`config.mk`:
```
export PLATFORM = asap7
export DESIGN_NAME = pipe_hazard_ctrl_flat
export DESIGN_NICKNAME = d
export VERILOG_FILES = /design/src/rtl/pipe_hazard_ctrl_if.sv /design/src/rtl/pipe_hazard_ctrl.sv /design/src/flat_wrapper.sv
export SDC_FILE = /design/constraint.sdc
export NUM_CORES = 1
export LEC_CHECK = 0
export ABC_AREA = 0
export BUFFER_PORTS_ARGS = -buffer_cell BUFx4_ASAP7_75t_R
export CAP_MARGIN = 20
export CORE_MARGIN = 1.2
export CORE_UTILIZATION = 40
export CORNER = BC
export DETAILED_ROUTE_END_ITERATION = 7
export GPL_TIMING_DRIVEN = 0
export PLACE_DENSITY = 0.71
export SYNTH_ARGS = -nofsm -noshare
export SYNTH_HDL_FRONTEND = slang
export SYNTH_SLANG_ARGS = --single-unit
```
`constraint.sdc`:
```
# times in ps, capacitances in fF
create_clock -name clk -period 508 [get_ports clk]
set_input_delay 25.4 -clock clk [delete_from_list [all_inputs] [get_ports clk]]
set_output_delay 25.4 -clock clk [all_outputs]
set_load 5 [all_outputs]
```
`src/rtl/pipe_hazard_ctrl_if.sv`:
```
// Hazard-control bundle between the pipeline datapath and the stall/flush sequencer.
// The master side is the datapath, the slave side is pipe_hazard_ctrl.
interface pipe_hazard_ctrl_if #(
    parameter int REG_ADDR_W = 5,
    parameter int CNT_W      = 16
);
    logic [REG_ADDR_W-1:0] id_rs1;
    logic [REG_ADDR_W-1:0] id_rs2;
    logic                  id_uses_rs1;
    logic                  id_uses_rs2;
    logic                  ex_mem_read;
    logic [REG_ADDR_W-1:0] ex_rd;
    logic                  br_taken;
    logic                  dmem_req;
    logic                  dmem_ack;

    logic                  pc_en;
    logic                  if_id_en;
    logic                  id_ex_en;
    logic                  ex_mem_en;
    logic                  mem_wb_en;
    logic                  if_id_flush;
    logic                  id_ex_flush;
    logic                  mem_wb_bubble;
    logic [CNT_W-1:0]      stall_cnt;
    logic [CNT_W-1:0]      flush_cnt;
    logic [1:0]            ctrl_state;

    modport master (
        output id_rs1, id_rs2, id_uses_rs1, id_uses_rs2, ex_mem_read, ex_rd,
               br_taken, dmem_req, dmem_ack,
        input  pc_en, if_id_en, id_ex_en, ex_mem_en, mem_wb_en, if_id_flush,
               id_ex_flush, mem_wb_bubble, stall_cnt, flush_cnt, ctrl_state
    );

    modport slave (
        input  id_rs1, id_rs2, id_uses_rs1, id_uses_rs2, ex_mem_read, ex_rd,
               br_taken, dmem_req, dmem_ack,
        output pc_en, if_id_en, id_ex_en, ex_mem_en, mem_wb_en, if_id_flush,
               id_ex_flush, mem_wb_bubble, stall_cnt, flush_cnt, ctrl_state
    );
endinterface

```
`src/rtl/pipe_hazard_ctrl.sv`:
```
// Stall/flush sequencer for the 5-stage pipeline: load-use bubbles, taken-branch flushes,
// data-memory wait stalls, plus saturating stall/flush performance counters.
module pipe_hazard_ctrl #(
    parameter int REG_ADDR_W   = 5,
    parameter int FLUSH_CYCLES = 2,
    parameter int CNT_W        = 16
) (
    input  logic              clk,
    input  logic              rst,
    pipe_hazard_ctrl_if.slave bus
);
    localparam int FCNT_W = (FLUSH_CYCLES > 1) ? $clog2(FLUSH_CYCLES) : 1;
    localparam logic [FCNT_W-1:0] FCNT_LOAD = FCNT_W'(FLUSH_CYCLES - 1);

    typedef enum logic [1:0] {
        ST_RUN      = 2'd0,
        ST_MEM_WAIT = 2'd1,
        ST_FLUSH    = 2'd2
    } state_t;

    typedef struct packed {
        logic pc_en;
        logic if_id_en;
        logic id_ex_en;
        logic ex_mem_en;
        logic mem_wb_en;
        logic if_id_flush;
        logic id_ex_flush;
        logic mem_wb_bubble;
    } ctrl_t;

    localparam ctrl_t CTRL_RUN      = '{1'b1, 1'b1, 1'b1, 1'b1, 1'b1, 1'b0, 1'b0, 1'b0};
    localparam ctrl_t CTRL_STALL    = '{1'b0, 1'b0, 1'b0, 1'b0, 1'b0, 1'b0, 1'b0, 1'b1};
    localparam ctrl_t CTRL_FLUSH    = '{1'b1, 1'b1, 1'b1, 1'b1, 1'b1, 1'b1, 1'b1, 1'b0};
    localparam ctrl_t CTRL_LOAD_USE = '{1'b0, 1'b0, 1'b1, 1'b1, 1'b1, 1'b0, 1'b1, 1'b0};

    state_t            r_state;
    state_t            w_state_nxt;
    logic [FCNT_W-1:0] r_fcnt;
    logic [FCNT_W-1:0] w_fcnt_nxt;
    logic [CNT_W-1:0]  r_stall_cnt;
    logic [CNT_W-1:0]  r_flush_cnt;
    ctrl_t             w_ctrl;
    ctrl_t             w_ctrl_out;
    logic              w_flush_evt;
    logic              w_run_dec;
    logic              w_mem_stall;
    logic              w_load_use;

    assign w_mem_stall = bus.dmem_req && !bus.dmem_ack;
    assign w_load_use  = bus.ex_mem_read && (bus.ex_rd != '0) &&
                         ((bus.id_uses_rs1 && (bus.id_rs1 == bus.ex_rd)) ||
                          (bus.id_uses_rs2 && (bus.id_rs2 == bus.ex_rd)));

    // NOTE: every signal driven here gets a default first, so no path can infer a latch.
    always_comb begin
        w_ctrl      = CTRL_RUN;
        w_state_nxt = r_state;
        w_fcnt_nxt  = r_fcnt;
        w_flush_evt = 1'b0;
        w_run_dec   = 1'b0;

        unique case (r_state)
            ST_RUN: w_run_dec = 1'b1;
            ST_MEM_WAIT: begin
                if (!bus.dmem_ack) w_ctrl = CTRL_STALL;
                else               w_run_dec = 1'b1;
            end
            ST_FLUSH: begin
                if (w_mem_stall) begin
                    w_ctrl      = CTRL_STALL;
                    w_state_nxt = ST_MEM_WAIT;
                end else begin
                    w_ctrl     = CTRL_FLUSH;
                    w_fcnt_nxt = r_fcnt - 1'b1;
                    if (r_fcnt == FCNT_W'(1)) w_state_nxt = ST_RUN;
                end
            end
            default: w_state_nxt = ST_RUN;
        endcase

        // Shared RUN decode; an interrupted flush (fcnt!=0) resumes once memory answers.
        if (w_run_dec) begin
            if (w_mem_stall) begin
                w_ctrl      = CTRL_STALL;
                w_state_nxt = ST_MEM_WAIT;
            end else begin
                w_state_nxt = (r_fcnt != '0) ? ST_FLUSH : ST_RUN;
                if (bus.br_taken) begin
                    w_ctrl      = CTRL_FLUSH;
                    w_flush_evt = 1'b1;
                    if (FLUSH_CYCLES > 1) begin
                        w_fcnt_nxt  = FCNT_LOAD;
                        w_state_nxt = ST_FLUSH;
                    end
                end else if (w_load_use) begin
                    w_ctrl = CTRL_LOAD_USE;
                end
            end
        end
    end

    // Reset forces the safe stall pattern without waiting for a clock edge.
    assign w_ctrl_out = rst ? w_ctrl : CTRL_STALL;

    // NOTE: state registers use non-blocking assignments so every flop samples pre-edge values.
    always_ff @(posedge clk or negedge rst) begin
        if (!rst) begin
            r_state     <= ST_RUN;
            r_fcnt      <= '0;
            r_stall_cnt <= '0;
            r_flush_cnt <= '0;
        end else begin
            r_state <= w_state_nxt;
            r_fcnt  <= w_fcnt_nxt;
            if (!w_ctrl.pc_en && (r_stall_cnt != '1)) r_stall_cnt <= r_stall_cnt + 1'b1;
            if (w_flush_evt && (r_flush_cnt != '1))   r_flush_cnt <= r_flush_cnt + 1'b1;
        end
    end

    assign bus.pc_en         = w_ctrl_out.pc_en;
    assign bus.if_id_en      = w_ctrl_out.if_id_en;
    assign bus.id_ex_en      = w_ctrl_out.id_ex_en;
    assign bus.ex_mem_en     = w_ctrl_out.ex_mem_en;
    assign bus.mem_wb_en     = w_ctrl_out.mem_wb_en;
    assign bus.if_id_flush   = w_ctrl_out.if_id_flush;
    assign bus.id_ex_flush   = w_ctrl_out.id_ex_flush;
    assign bus.mem_wb_bubble = w_ctrl_out.mem_wb_bubble;
    assign bus.stall_cnt     = r_stall_cnt;
    assign bus.flush_cnt     = r_flush_cnt;
    assign bus.ctrl_state    = r_state;
endmodule

```
`src/flat_wrapper.sv`:
```
// flat-port wrapper written by rule: the top's interface ports become plain ports
module pipe_hazard_ctrl_flat 
#(
    parameter int REG_ADDR_W   = 5,
    parameter int FLUSH_CYCLES = 2,
    parameter int CNT_W        = 16
)
  (clk, rst, bus_id_rs1, bus_id_rs2, bus_id_uses_rs1, bus_id_uses_rs2, bus_ex_mem_read, bus_ex_rd, bus_br_taken, bus_dmem_req, bus_dmem_ack, bus_pc_en, bus_if_id_en, bus_id_ex_en, bus_ex_mem_en, bus_mem_wb_en, bus_if_id_flush, bus_id_ex_flush, bus_mem_wb_bubble, bus_stall_cnt, bus_flush_cnt, bus_ctrl_state);
  pipe_hazard_ctrl_if #(.REG_ADDR_W(REG_ADDR_W), .CNT_W(CNT_W)) bus_i ();
  input  logic clk;
  input  logic rst;
  input wire logic [$bits(bus_i.id_rs1)-1:0] bus_id_rs1;
  input wire logic [$bits(bus_i.id_rs2)-1:0] bus_id_rs2;
  input wire logic [$bits(bus_i.id_uses_rs1)-1:0] bus_id_uses_rs1;
  input wire logic [$bits(bus_i.id_uses_rs2)-1:0] bus_id_uses_rs2;
  input wire logic [$bits(bus_i.ex_mem_read)-1:0] bus_ex_mem_read;
  input wire logic [$bits(bus_i.ex_rd)-1:0] bus_ex_rd;
  input wire logic [$bits(bus_i.br_taken)-1:0] bus_br_taken;
  input wire logic [$bits(bus_i.dmem_req)-1:0] bus_dmem_req;
  input wire logic [$bits(bus_i.dmem_ack)-1:0] bus_dmem_ack;
  output wire logic [$bits(bus_i.pc_en)-1:0] bus_pc_en;
  output wire logic [$bits(bus_i.if_id_en)-1:0] bus_if_id_en;
  output wire logic [$bits(bus_i.id_ex_en)-1:0] bus_id_ex_en;
  output wire logic [$bits(bus_i.ex_mem_en)-1:0] bus_ex_mem_en;
  output wire logic [$bits(bus_i.mem_wb_en)-1:0] bus_mem_wb_en;
  output wire logic [$bits(bus_i.if_id_flush)-1:0] bus_if_id_flush;
  output wire logic [$bits(bus_i.id_ex_flush)-1:0] bus_id_ex_flush;
  output wire logic [$bits(bus_i.mem_wb_bubble)-1:0] bus_mem_wb_bubble;
  output wire logic [$bits(bus_i.stall_cnt)-1:0] bus_stall_cnt;
  output wire logic [$bits(bus_i.flush_cnt)-1:0] bus_flush_cnt;
  output wire logic [$bits(bus_i.ctrl_state)-1:0] bus_ctrl_state;
  assign bus_i.id_rs1 = bus_id_rs1;
  assign bus_i.id_rs2 = bus_id_rs2;
  assign bus_i.id_uses_rs1 = bus_id_uses_rs1;
  assign bus_i.id_uses_rs2 = bus_id_uses_rs2;
  assign bus_i.ex_mem_read = bus_ex_mem_read;
  assign bus_i.ex_rd = bus_ex_rd;
  assign bus_i.br_taken = bus_br_taken;
  assign bus_i.dmem_req = bus_dmem_req;
  assign bus_i.dmem_ack = bus_dmem_ack;
  assign bus_pc_en = bus_i.pc_en;
  assign bus_if_id_en = bus_i.if_id_en;
  assign bus_id_ex_en = bus_i.id_ex_en;
  assign bus_ex_mem_en = bus_i.ex_mem_en;
  assign bus_mem_wb_en = bus_i.mem_wb_en;
  assign bus_if_id_flush = bus_i.if_id_flush;
  assign bus_id_ex_flush = bus_i.id_ex_flush;
  assign bus_mem_wb_bubble = bus_i.mem_wb_bubble;
  assign bus_stall_cnt = bus_i.stall_cnt;
  assign bus_flush_cnt = bus_i.flush_cnt;
  assign bus_ctrl_state = bus_i.ctrl_state;
  pipe_hazard_ctrl #(.REG_ADDR_W(REG_ADDR_W), .FLUSH_CYCLES(FLUSH_CYCLES), .CNT_W(CNT_W)) u_core (.clk(clk), .rst(rst), .bus(bus_i));
endmodule
```
==> results.md, run 1 <==
- The run finished with clean final reports.
- After detailed routing, the number of remaining DRC violations is 0.
- The post-CTS setup-driven buffer insertion count is 0.
- After routing, the total negative slack on setup checks comes to 0 ps.
- After floorplanning, the core was sized to cover roughly 70 sq um.
- Along the worst path, the maximum fanout reaches 5.
- STA puts the critical path data arrival time at 275 ps.
- The static leakage is about 23 nW.
- STA puts the critical path data required time at 532 ps.
- The number of cells on the worst reg-to-reg path is 6.
- Synthesis instantiated 26 different standard cells from the library.
- The synthesized instance count is 203.
- After detailed routing, the average wire length per cell comes to between 1 and 1.5 um.
- The end of the worst register-to-register path is u_core.bus.flush_cnt[13].
- The top-level I/O count is 65.
- The floorplan step defined a die boundary enclosing 121.1 sq um.
- The wire-length estimate of the detail-placed layout is 454.1 um.
- The top cell types in the final layout, fill and taps aside, are BUFx4_ASAP7_75t_R, INVx1_ASAP7_75t_R, DFFASRHQNx1_ASAP7_75t_R, TIEHIx1_ASAP7_75t_R, XNOR2x2_ASAP7_75t_R.
- The initial standard-cell utilization of the core is around two fifths.
- Clock tree synthesis selected as its root buffer the cell BUFx2_ASAP7_75t_R.
- The post-route netlist has a little under half of its cells at a drive strength greater than 1.
- The relative max-transition margin is approximately 71%.
- The number of endpoints with negative hold slack in the final report was 0.
- From synthesis to final layout, the design area changed by 36.07%.
- Once detail routing completed, the nets flagged for antenna violations numbered 0.
- The clock-pin slew reported for the worst setup and hold paths after clock tree synthesis is about 23 ps.
- The total overflow left after global routing is 0.
- The final-report max-slew violation count is 0.
- The number of iterations in the first detailed-routing pass is 2.
- Port buffering added 64 buffers.
- The placer's final routability congestion estimate is 0.5291.
- The shortest clock period the worst path allows after layout is 251.2 ps.
- The signal on the critical path passes through OR3x1, OR4x1, OR5x2, OR3x2, OR3x2, XNOR2x1.
- The floorplan has 31 rows.
- The final clock period utilization by the worst path is 49.45%.
- The number of antenna cells inserted is 0.
- In this design, the stage delay of the slowest critical-path cell is approximately 53 ps.
- The sort of element at the end of the critical path is a register.
- The violation count after the first detailed-route iteration is 18.
- TritonCTS built the clock tree.
- The total number of vias is ~2,100.
- The most common library cell in the layout ignoring fill and taps is BUFx4_ASAP7_75t_R.
- The number of warnings printed during yosys synthesis is 1.
- The number of register bits inferred by synthesis is 35.
- Entering global routing, the biggest net connects 40 pins.
- The maximum vdd ir drop is between 0.002 and 0.0025 V.
- The path class of the lowest-slack min-delay path is input pin to asynchronous set/reset pin.
- The proportion of synthesized chip area in sequential cells is between 40% and 50%.
- The mapped netlist covers 29.63 sq um.
- The count of clock tree sinks is 35.
- In the final design database the tool counted around 330 nets.
- The areal power density over the cells is about 13,000 nW/um^2.
- Counting along the longest clock path gives a buffer depth of 2.
- The launching point of the worst reg2reg path is u_core.bus.flush_cnt[2].
- Dividing the detail-routed via count by the number of cells gives 5.602.
- The cell occurring most often along the worst timing path is OR3x2_ASAP7_75t_R.
- The final layout contains routed wiring with a total length of about 560 um.
- The final core utilization is between 50% and 60%.
- Across the run, the number of max-cap violations was 0.
- Between clock sinks in the finished design, the worst skew comes to around 3.3 ps.
- The category of the most critical setup path is register to register.
- The first global-routing pass estimated approximately 940 um of wire.
- The worst register-to-register path has a setup slack of approximately 260 ps.
- The post-cts resize count is 0.
- The worst setup path is launched from a register.
- The cell at the slowest stage of the critical path is DFFASRHQNx1_ASAP7_75t_R.
- A synthesized cell averages 0.1459 sq um.
- Setup repair after global routing left no endpoint under its margin.
- The highest achievable clock rate is between 3000 and 4000 MHz.
- The die is approximately 11 um tall.
- The H-tree depth is 2.
- For the pin with the worst max-slew slack, the measured transition is ~93 ps.
- Global routing used around 5.9% of the available tracks across all layers.
- The final setup violation count is 0.
- The number of global-route vias before repair is a little over 2,000.
- The clock latency on the worst-skew pair is around 38 ps.
- Buffers inserted during clock tree synthesis total 5.
- The die is 11.01 um wide.
kinds of logic after synthesis:
group,count (synthesis),synth area share (%)
other,1,0.1476
and+or+nand+nor,66,21.65
AOI/OAI and AO/OA,19,6.890
xor gates and xnor gates,35,19.00
DFF,35,44.78
buffers and inverters,47,7.530
cells in the mapped netlist, drive strengths merged:
cell type | number | share of area [%]
XNOR2 | 35 | 19
OR3 | 10 | 3.2
OA21 | 4 | 1.4
AND2 | 11 | 3.2
OR4 | 13 | 4.6
BUF | 6 | 1.5
AND3 | 9 | 2.7
TIEHI | 1 | 0.15
OAI21 | 6 | 2.4
OA211 | 1 | 0.39
AOI21 | 2 | 0.79
OR5 | 3 | 1.2
NOR3 | 2 | 1.1
AO21 | 4 | 1.2
NAND2 | 2 | 0.59
NOR2 | 6 | 1.8
DFFASRHQN | 35 | 45
INV | 41 | 6.1
OR2 | 4 | 1.2
AND4 | 6 | 2.1
AO32 | 2 | 0.79
flip-flops by register name (all words and copies together) (netlist names):
signal	cells
u_core.bus.flush_cnt	16
u_core.r_fcnt	1
u_core.bus.ctrl_state	2
u_core.bus.stall_cnt	16
through the flow:
stage               power (mW)  hold slack [ps]  cells  setup WS [ps]  area (sq um)
floorplan               0.3735            8.497    237          273.2         31.11
global placement        0.4596            38.77    363          263.2         39.45
detailed placement      0.4624            39.73    363          261.8         39.45
CTS                     0.5281            9.624    372          257.7         40.31
global route            0.5434            2.027    372          251.4         40.31
finish                  0.5238            2.979    372          256.8         40.31
layout make-up:
type                       count  area (sq um)
buffer                         6        0.4374
clock buffer                   8        0.7873
fill                         416         31.10
inverter                      41         1.793
multi-input combinational    120         14.08
sequential                    35         13.27
tap                           62         1.808
tie                           35         1.531
timing repair buffer          65         6.605
critical path: cells and delay by family, from the launching register on:
kind / cells / cell delay, ps
and+or+nand+nor: 5 / 174
DFF: 1 / 53
xor gates and xnor gates: 1 / 9
layer usage:
| metal | wire [um] | GRT usage [%] | part of all wire [%] |
|---|---|---|---|
| M2 | 206 | 12.30 | 37 |
| M3 | 255 | 10.93 | 46 |
| M4 | 66 | 3.517 | 12 |
| M5 | 26 | 2.213 | 4.7 |
| M6 | 0 | 0 | 0 |
| M7 | 0 | 0 | 0 |
how the worst max path moves through the flow:
stage	slack [ps]	from	to
global route	251	u_core.bus.flush_cnt[2]	u_core.bus.flush_cnt[13]
floorplan	273	u_core.bus.flush_cnt[2]	u_core.bus.flush_cnt[13]
detailed placement	262	u_core.bus.flush_cnt[2]	u_core.bus.flush_cnt[13]
CTS	258	u_core.bus.flush_cnt[2]	u_core.bus.flush_cnt[13]
global placement	263	u_core.bus.flush_cnt[2]	u_core.bus.flush_cnt[13]
finish	257	u_core.bus.flush_cnt[2]	u_core.bus.flush_cnt[13]
power breakdown:
| group | total, mW | switching [mW] | internal, mW |
|---|---|---|---|
| Combinational | 0.268 | 0.127 | 0.141 |
| Sequential | 0.189 | 0.0415 | 0.147 |
| Clock | 0.0673 | 0.0339 | 0.0334 |
| Total | 0.524 | 0.203 | 0.321 |
timing repair:
action / in CTS / in global routing
setup endpoints to repair: 0 / 0
hold buffers: 1 / 0
hold endpoints to repair: 25 / 0
No activity file was read; power rests on OpenSTA's default activity.
==> run 2, diff against run 1 <==
Settings changed: ABC_AREA 0 to 1.
Clock period 508 ps to 210 ps, I/O delays scaled along.
==> run 2 against run 1 <==
Against the previous run: the flow now finishes with violations (setup timing); combinational power rose to 2.9 times the previous value; largest power group unchanged; critical path type is now register to output port; clock skew grew 1.1 ps; sequential share of layout area is 6.9 points lower; largest cell class unchanged; count of clock-buffer cells in the layout decreased by 2.
==> results.md, run 2 <==
- The wire length of the first global-routing pass was 1.185 mm (+26%).
- The top-level I/O count is 65 (unchanged).
- Leaving out fill and tap cells, the most frequent cell in the layout is BUFx4_ASAP7_75t_R.
- The horizontal die dimension is 12.18 um (+11%).
- The detailed-routed wire length on M3 came to 374 um (+47%).
- The worst hold path passes through 5 cells.
- For this run, the leading register cell type out of synthesis is DFFASRHQNx1_ASAP7_75t_R.
- The net total in the final layout is 417 (+26%).
- In this run the clock root is driven by a BUFx2_ASAP7_75t_R.
- The area of all sequential standard cells is 13.27 sq um (unchanged).
- The maximum vdd ir drop was 0.009493 V (+330%).
- The final-report max-slew violation count is 0 (unchanged).
- The number of antenna cells inserted is 0 (unchanged).
- The H-tree depth is 2 (unchanged).
- The number of different library cells in the post-synthesis netlist is 33 (+27%).
- The sum of routed wire segments on M2 came to 254 um (+23%).
- The startpoint type of the worst setup path is a register.
- The number of port buffers is 64 (unchanged).
- In the layout the commonest cells are BUFx4_ASAP7_75t_R, OAI21x1_ASAP7_75t_R, DFFASRHQNx1_ASAP7_75t_R, TIEHIx1_ASAP7_75t_R, INVx1_ASAP7_75t_R.
- The clock-pin slew reported for the worst setup and hold paths after clock tree synthesis came to 27 ps (+3 ps).
- The source of the worst hold timing path is bus_br_taken.
- The endpoint of the worst hold path is u_core.bus.ctrl_state[1].
- The total DRC errors in the routed layout is 0 (unchanged).
- The share of final-layout standard cells stronger than drive strength 1 is 42.28% (-2.9 points).
- For the finished layout, the period the worst path requires is ~210 ps.
- The clock latency on the worst-skew pair is 40 ps (+2 ps).
- The number of core rows is 35 (+13%).
- The number of warnings printed during yosys synthesis is 1 (unchanged).
- The M4 layer wire length in the routed design is 58 um (-12%).
- The data arrival time at the worst-slack endpoint is 203 ps (-73 ps).
- The average cell area after synthesis is 0.1416 sq um (-3.0%).
- The overall power after layout is 1.217 mW (+130%).
- The detailed placer's ending HPWL was 563.8 um (+24%).
- The initial standard-cell utilization of the core is 41.62% (+0.13 points).
- The number of cells in the finished layout apart from fillers is 465 (+25%).
- By count the netlist is led by OAI21x1_ASAP7_75t_R, DFFASRHQNx1_ASAP7_75t_R, INVx1_ASAP7_75t_R.
- Static timing analysis puts the maximum clock frequency at between 4000 and 5000 MHz.
- The overall routing resource usage is 6.006% (+0.13 points).
- The total congestion overflow came to 0 (unchanged).
- The number of buffers created by CTS was 5 (unchanged).
- The final design area excluding fillers is 51.04 sq um (+27%).
- The largest buffer count on any clock path is 2 (unchanged).
- The fraction of registers with async set/reset was 100.0% (unchanged).
- The synthesized instance count is 270 (+33%).
- The final setup violation count is 2 (+2).
- The area of the core is 91.85 sq um (+29%).
- The number of global-route vias before repair is 2,658 (+29%).
- The cell area after synthesis is 38.23 sq um (+29%).
- The number of register bits inferred by synthesis is 35 (unchanged).
- The flow ran to the end, but the final reports show violations.
- The final clock period utilization by the worst path is 101.6%.
- The violation count after the first detailed-route iteration is 18 (unchanged).
- The number of endpoints with negative hold slack in the final report is 0 (unchanged).
- Among all cell types in the netlist, the one instantiated most often is OAI21x1_ASAP7_75t_R.
- The number of nets still failing antenna checks after routing is 0 (unchanged).
- The final worst-path setup slack is -3.299 ps (-260.1 ps).
- The maximum number of pins on one net before global-route repair is 36 (-10%).
- The data required time of the worst path came to 200 ps (-333 ps).
- The count of max-cap constraint violations was 0 (unchanged).
- The total detailed-routing wirelength is 717 um (+29%).
- The layout filler cell count is 530 (+27%).
- The detailed-route vias per instance was 5.561 (-0.73%).
- The tightest min-delay check is of the input pin to register type.
- The per-cell routed wire length is 1.542 um (+3.4%).
- The fraction of synthesized cell area taken by the top area cell type is 34.71% (-10 points).
- Setup repair after global routing could not meet its margin everywhere.
- The count of clock tree sinks is 35 (unchanged).
- The total number of vias is 2,586 (+24%).
- The proportion of synthesized chip area in sequential cells was 34.71% (-10 points).
- The checks that failed: setup timing.
- The critical path is of the register to output port type.
- The cell accounting for the most synthesized area is DFFASRHQNx1_ASAP7_75t_R.
- The setup TNS is -5.021 ps (-5.021 ps).
- The clock tree from TritonCTS is built.
- The final core utilization was 55.57% (-0.88 points).
- The placer's final routability congestion estimate is 0.5473 (+3.4%).
- The actual slew at the worst max-slew pin is 121.1 ps (+28.12 ps).
- STA classifies the critical path endpoint as an output port.
- The static leakage was 30.40 nW (+30%).
- The area enclosed by the die boundary came to 148.3 sq um (+22%).
- By area the synthesized netlist is led by DFFASRHQNx1_ASAP7_75t_R, OAI21x1_ASAP7_75t_R, XOR2x2_ASAP7_75t_R.
- The maximum fanout encountered on the critical timing path is 5 (unchanged).
- The relative max-transition margin came to 62.17% (-8.8 points).
- The launching point of the worst reg2reg path is u_core.bus.ctrl_state[0].
- The final clock skew is 4.383 ps (+1.108 ps).
- The number of cells on the worst reg-to-reg path is 10 (+4).
- The area of placed instances came to 48.29 sq um (+22%).
- The areal power density over the cells came to 23,840 nW/um^2 (+83%).
- The end of the worst register-to-register path is u_core.bus.flush_cnt[7].
- The total placed cells including tap cells is 438 (+21%).
- The synthesis-to-layout area growth is 33.52%.
- The die height is 12.18 um (+11%).
- The area of the multi-input gates is 21.72 sq um (+54%).
- The worst setup slack for register-to-register paths is 6 ps (-251 ps).
- The number of iterations in the first detailed-routing pass is 3 (+1).
run 2: cell families (layout without fill, tap and decap cells):
logic type | Yosys count | after routing | share of synthesized area, %
AOI/OAI and AO/OA | 54 | 54 | 15.94
xor gates and xnor gates | 36 | 36 | 15.52
buffers and inverters | 56 | 147 | 9.001
DFF | 35 | 35 | 34.71
other | 1 | 35 | 0.1144
and+or+nand+nor | 88 | 88 | 24.71
run 2: where the power goes:
| part | switching, mW | leakage (nW) | internal [mW] |
|---|---|---|---|
| logic | 0.432 | 26.2 | 0.341 |
| registers | 0.0451 | 3.70 | 0.244 |
| clock network | 0.0949 | 0.500 | 0.0604 |
| total | 0.572 | 30.4 | 0.645 |
run 2: layout make-up:
class	instances	area share (%)
multi-input cells	178	42.56
clock buffers	6	1.057
repair buffers	83	16.14
tie cells	35	2.999
well taps	70	3.999
clock inverters	2	0.3428
inverters	47	4.627
plain buffers	9	2.285
flip-flops and latches	35	25.99
run 2: per-layer routing:
metal	global-route usage, %	share of wire [%]	up-vias
M7	0	0	-
M6	0	0	0
M5	1.892	4.2	0
M4	2.209	8.1	43
M3	12.73	52	109
M2	12.40	35	1410
M1	-	-	1024
run 2: repair_timing:
action / 4_1_cts / 5_1_grt
pin swaps: 4 / 4
setup endpoints to repair: 17 / 21
hold buffers: 3 / 0
setup buffers: 8 / 8
hold endpoints to repair: 36 / 0
resized for setup: 8 / 3
run 2: worst max path at each step:
stage	start	endpoint	cells past startpoint
after floorplan	u_core.bus.ctrl_state[0]	bus_pc_en	7
after global placement	u_core.bus.stall_cnt[0]	u_core.bus.stall_cnt[6]	8
after detailed placement	u_core.bus.stall_cnt[0]	u_core.bus.stall_cnt[6]	8
after CTS	u_core.bus.ctrl_state[0]	bus_pc_en	8
after global routing	u_core.bus.ctrl_state[0]	bus_pc_en	8
final	u_core.bus.ctrl_state[0]	bus_pc_en	8
run 2: critical path: stages (launching register included):
cell and delay [ps]:
DFFASRHQNx1_ASAP7_75t_R 53, INVx3_ASAP7_75t_R 10, NAND2x1_ASAP7_75t_R 8, AND3x4_ASAP7_75t_R 22
AO21x1_ASAP7_75t_R 18, AOI21x1_ASAP7_75t_R 13, NOR2x1_ASAP7_75t_R 11, BUFx3_ASAP7_75t_R 15
BUFx6f_ASAP7_75t_R 13
run 2: stage by stage:
stage	hold WS, ps	setup WS [ps]
floorplan	-6.404	12.02
global placement	24.23	1.336
detailed placement	24.48	-0.8553
CTS	11.51	-4.442
global route	12.26	-10.24
finish	12.18	-3.299
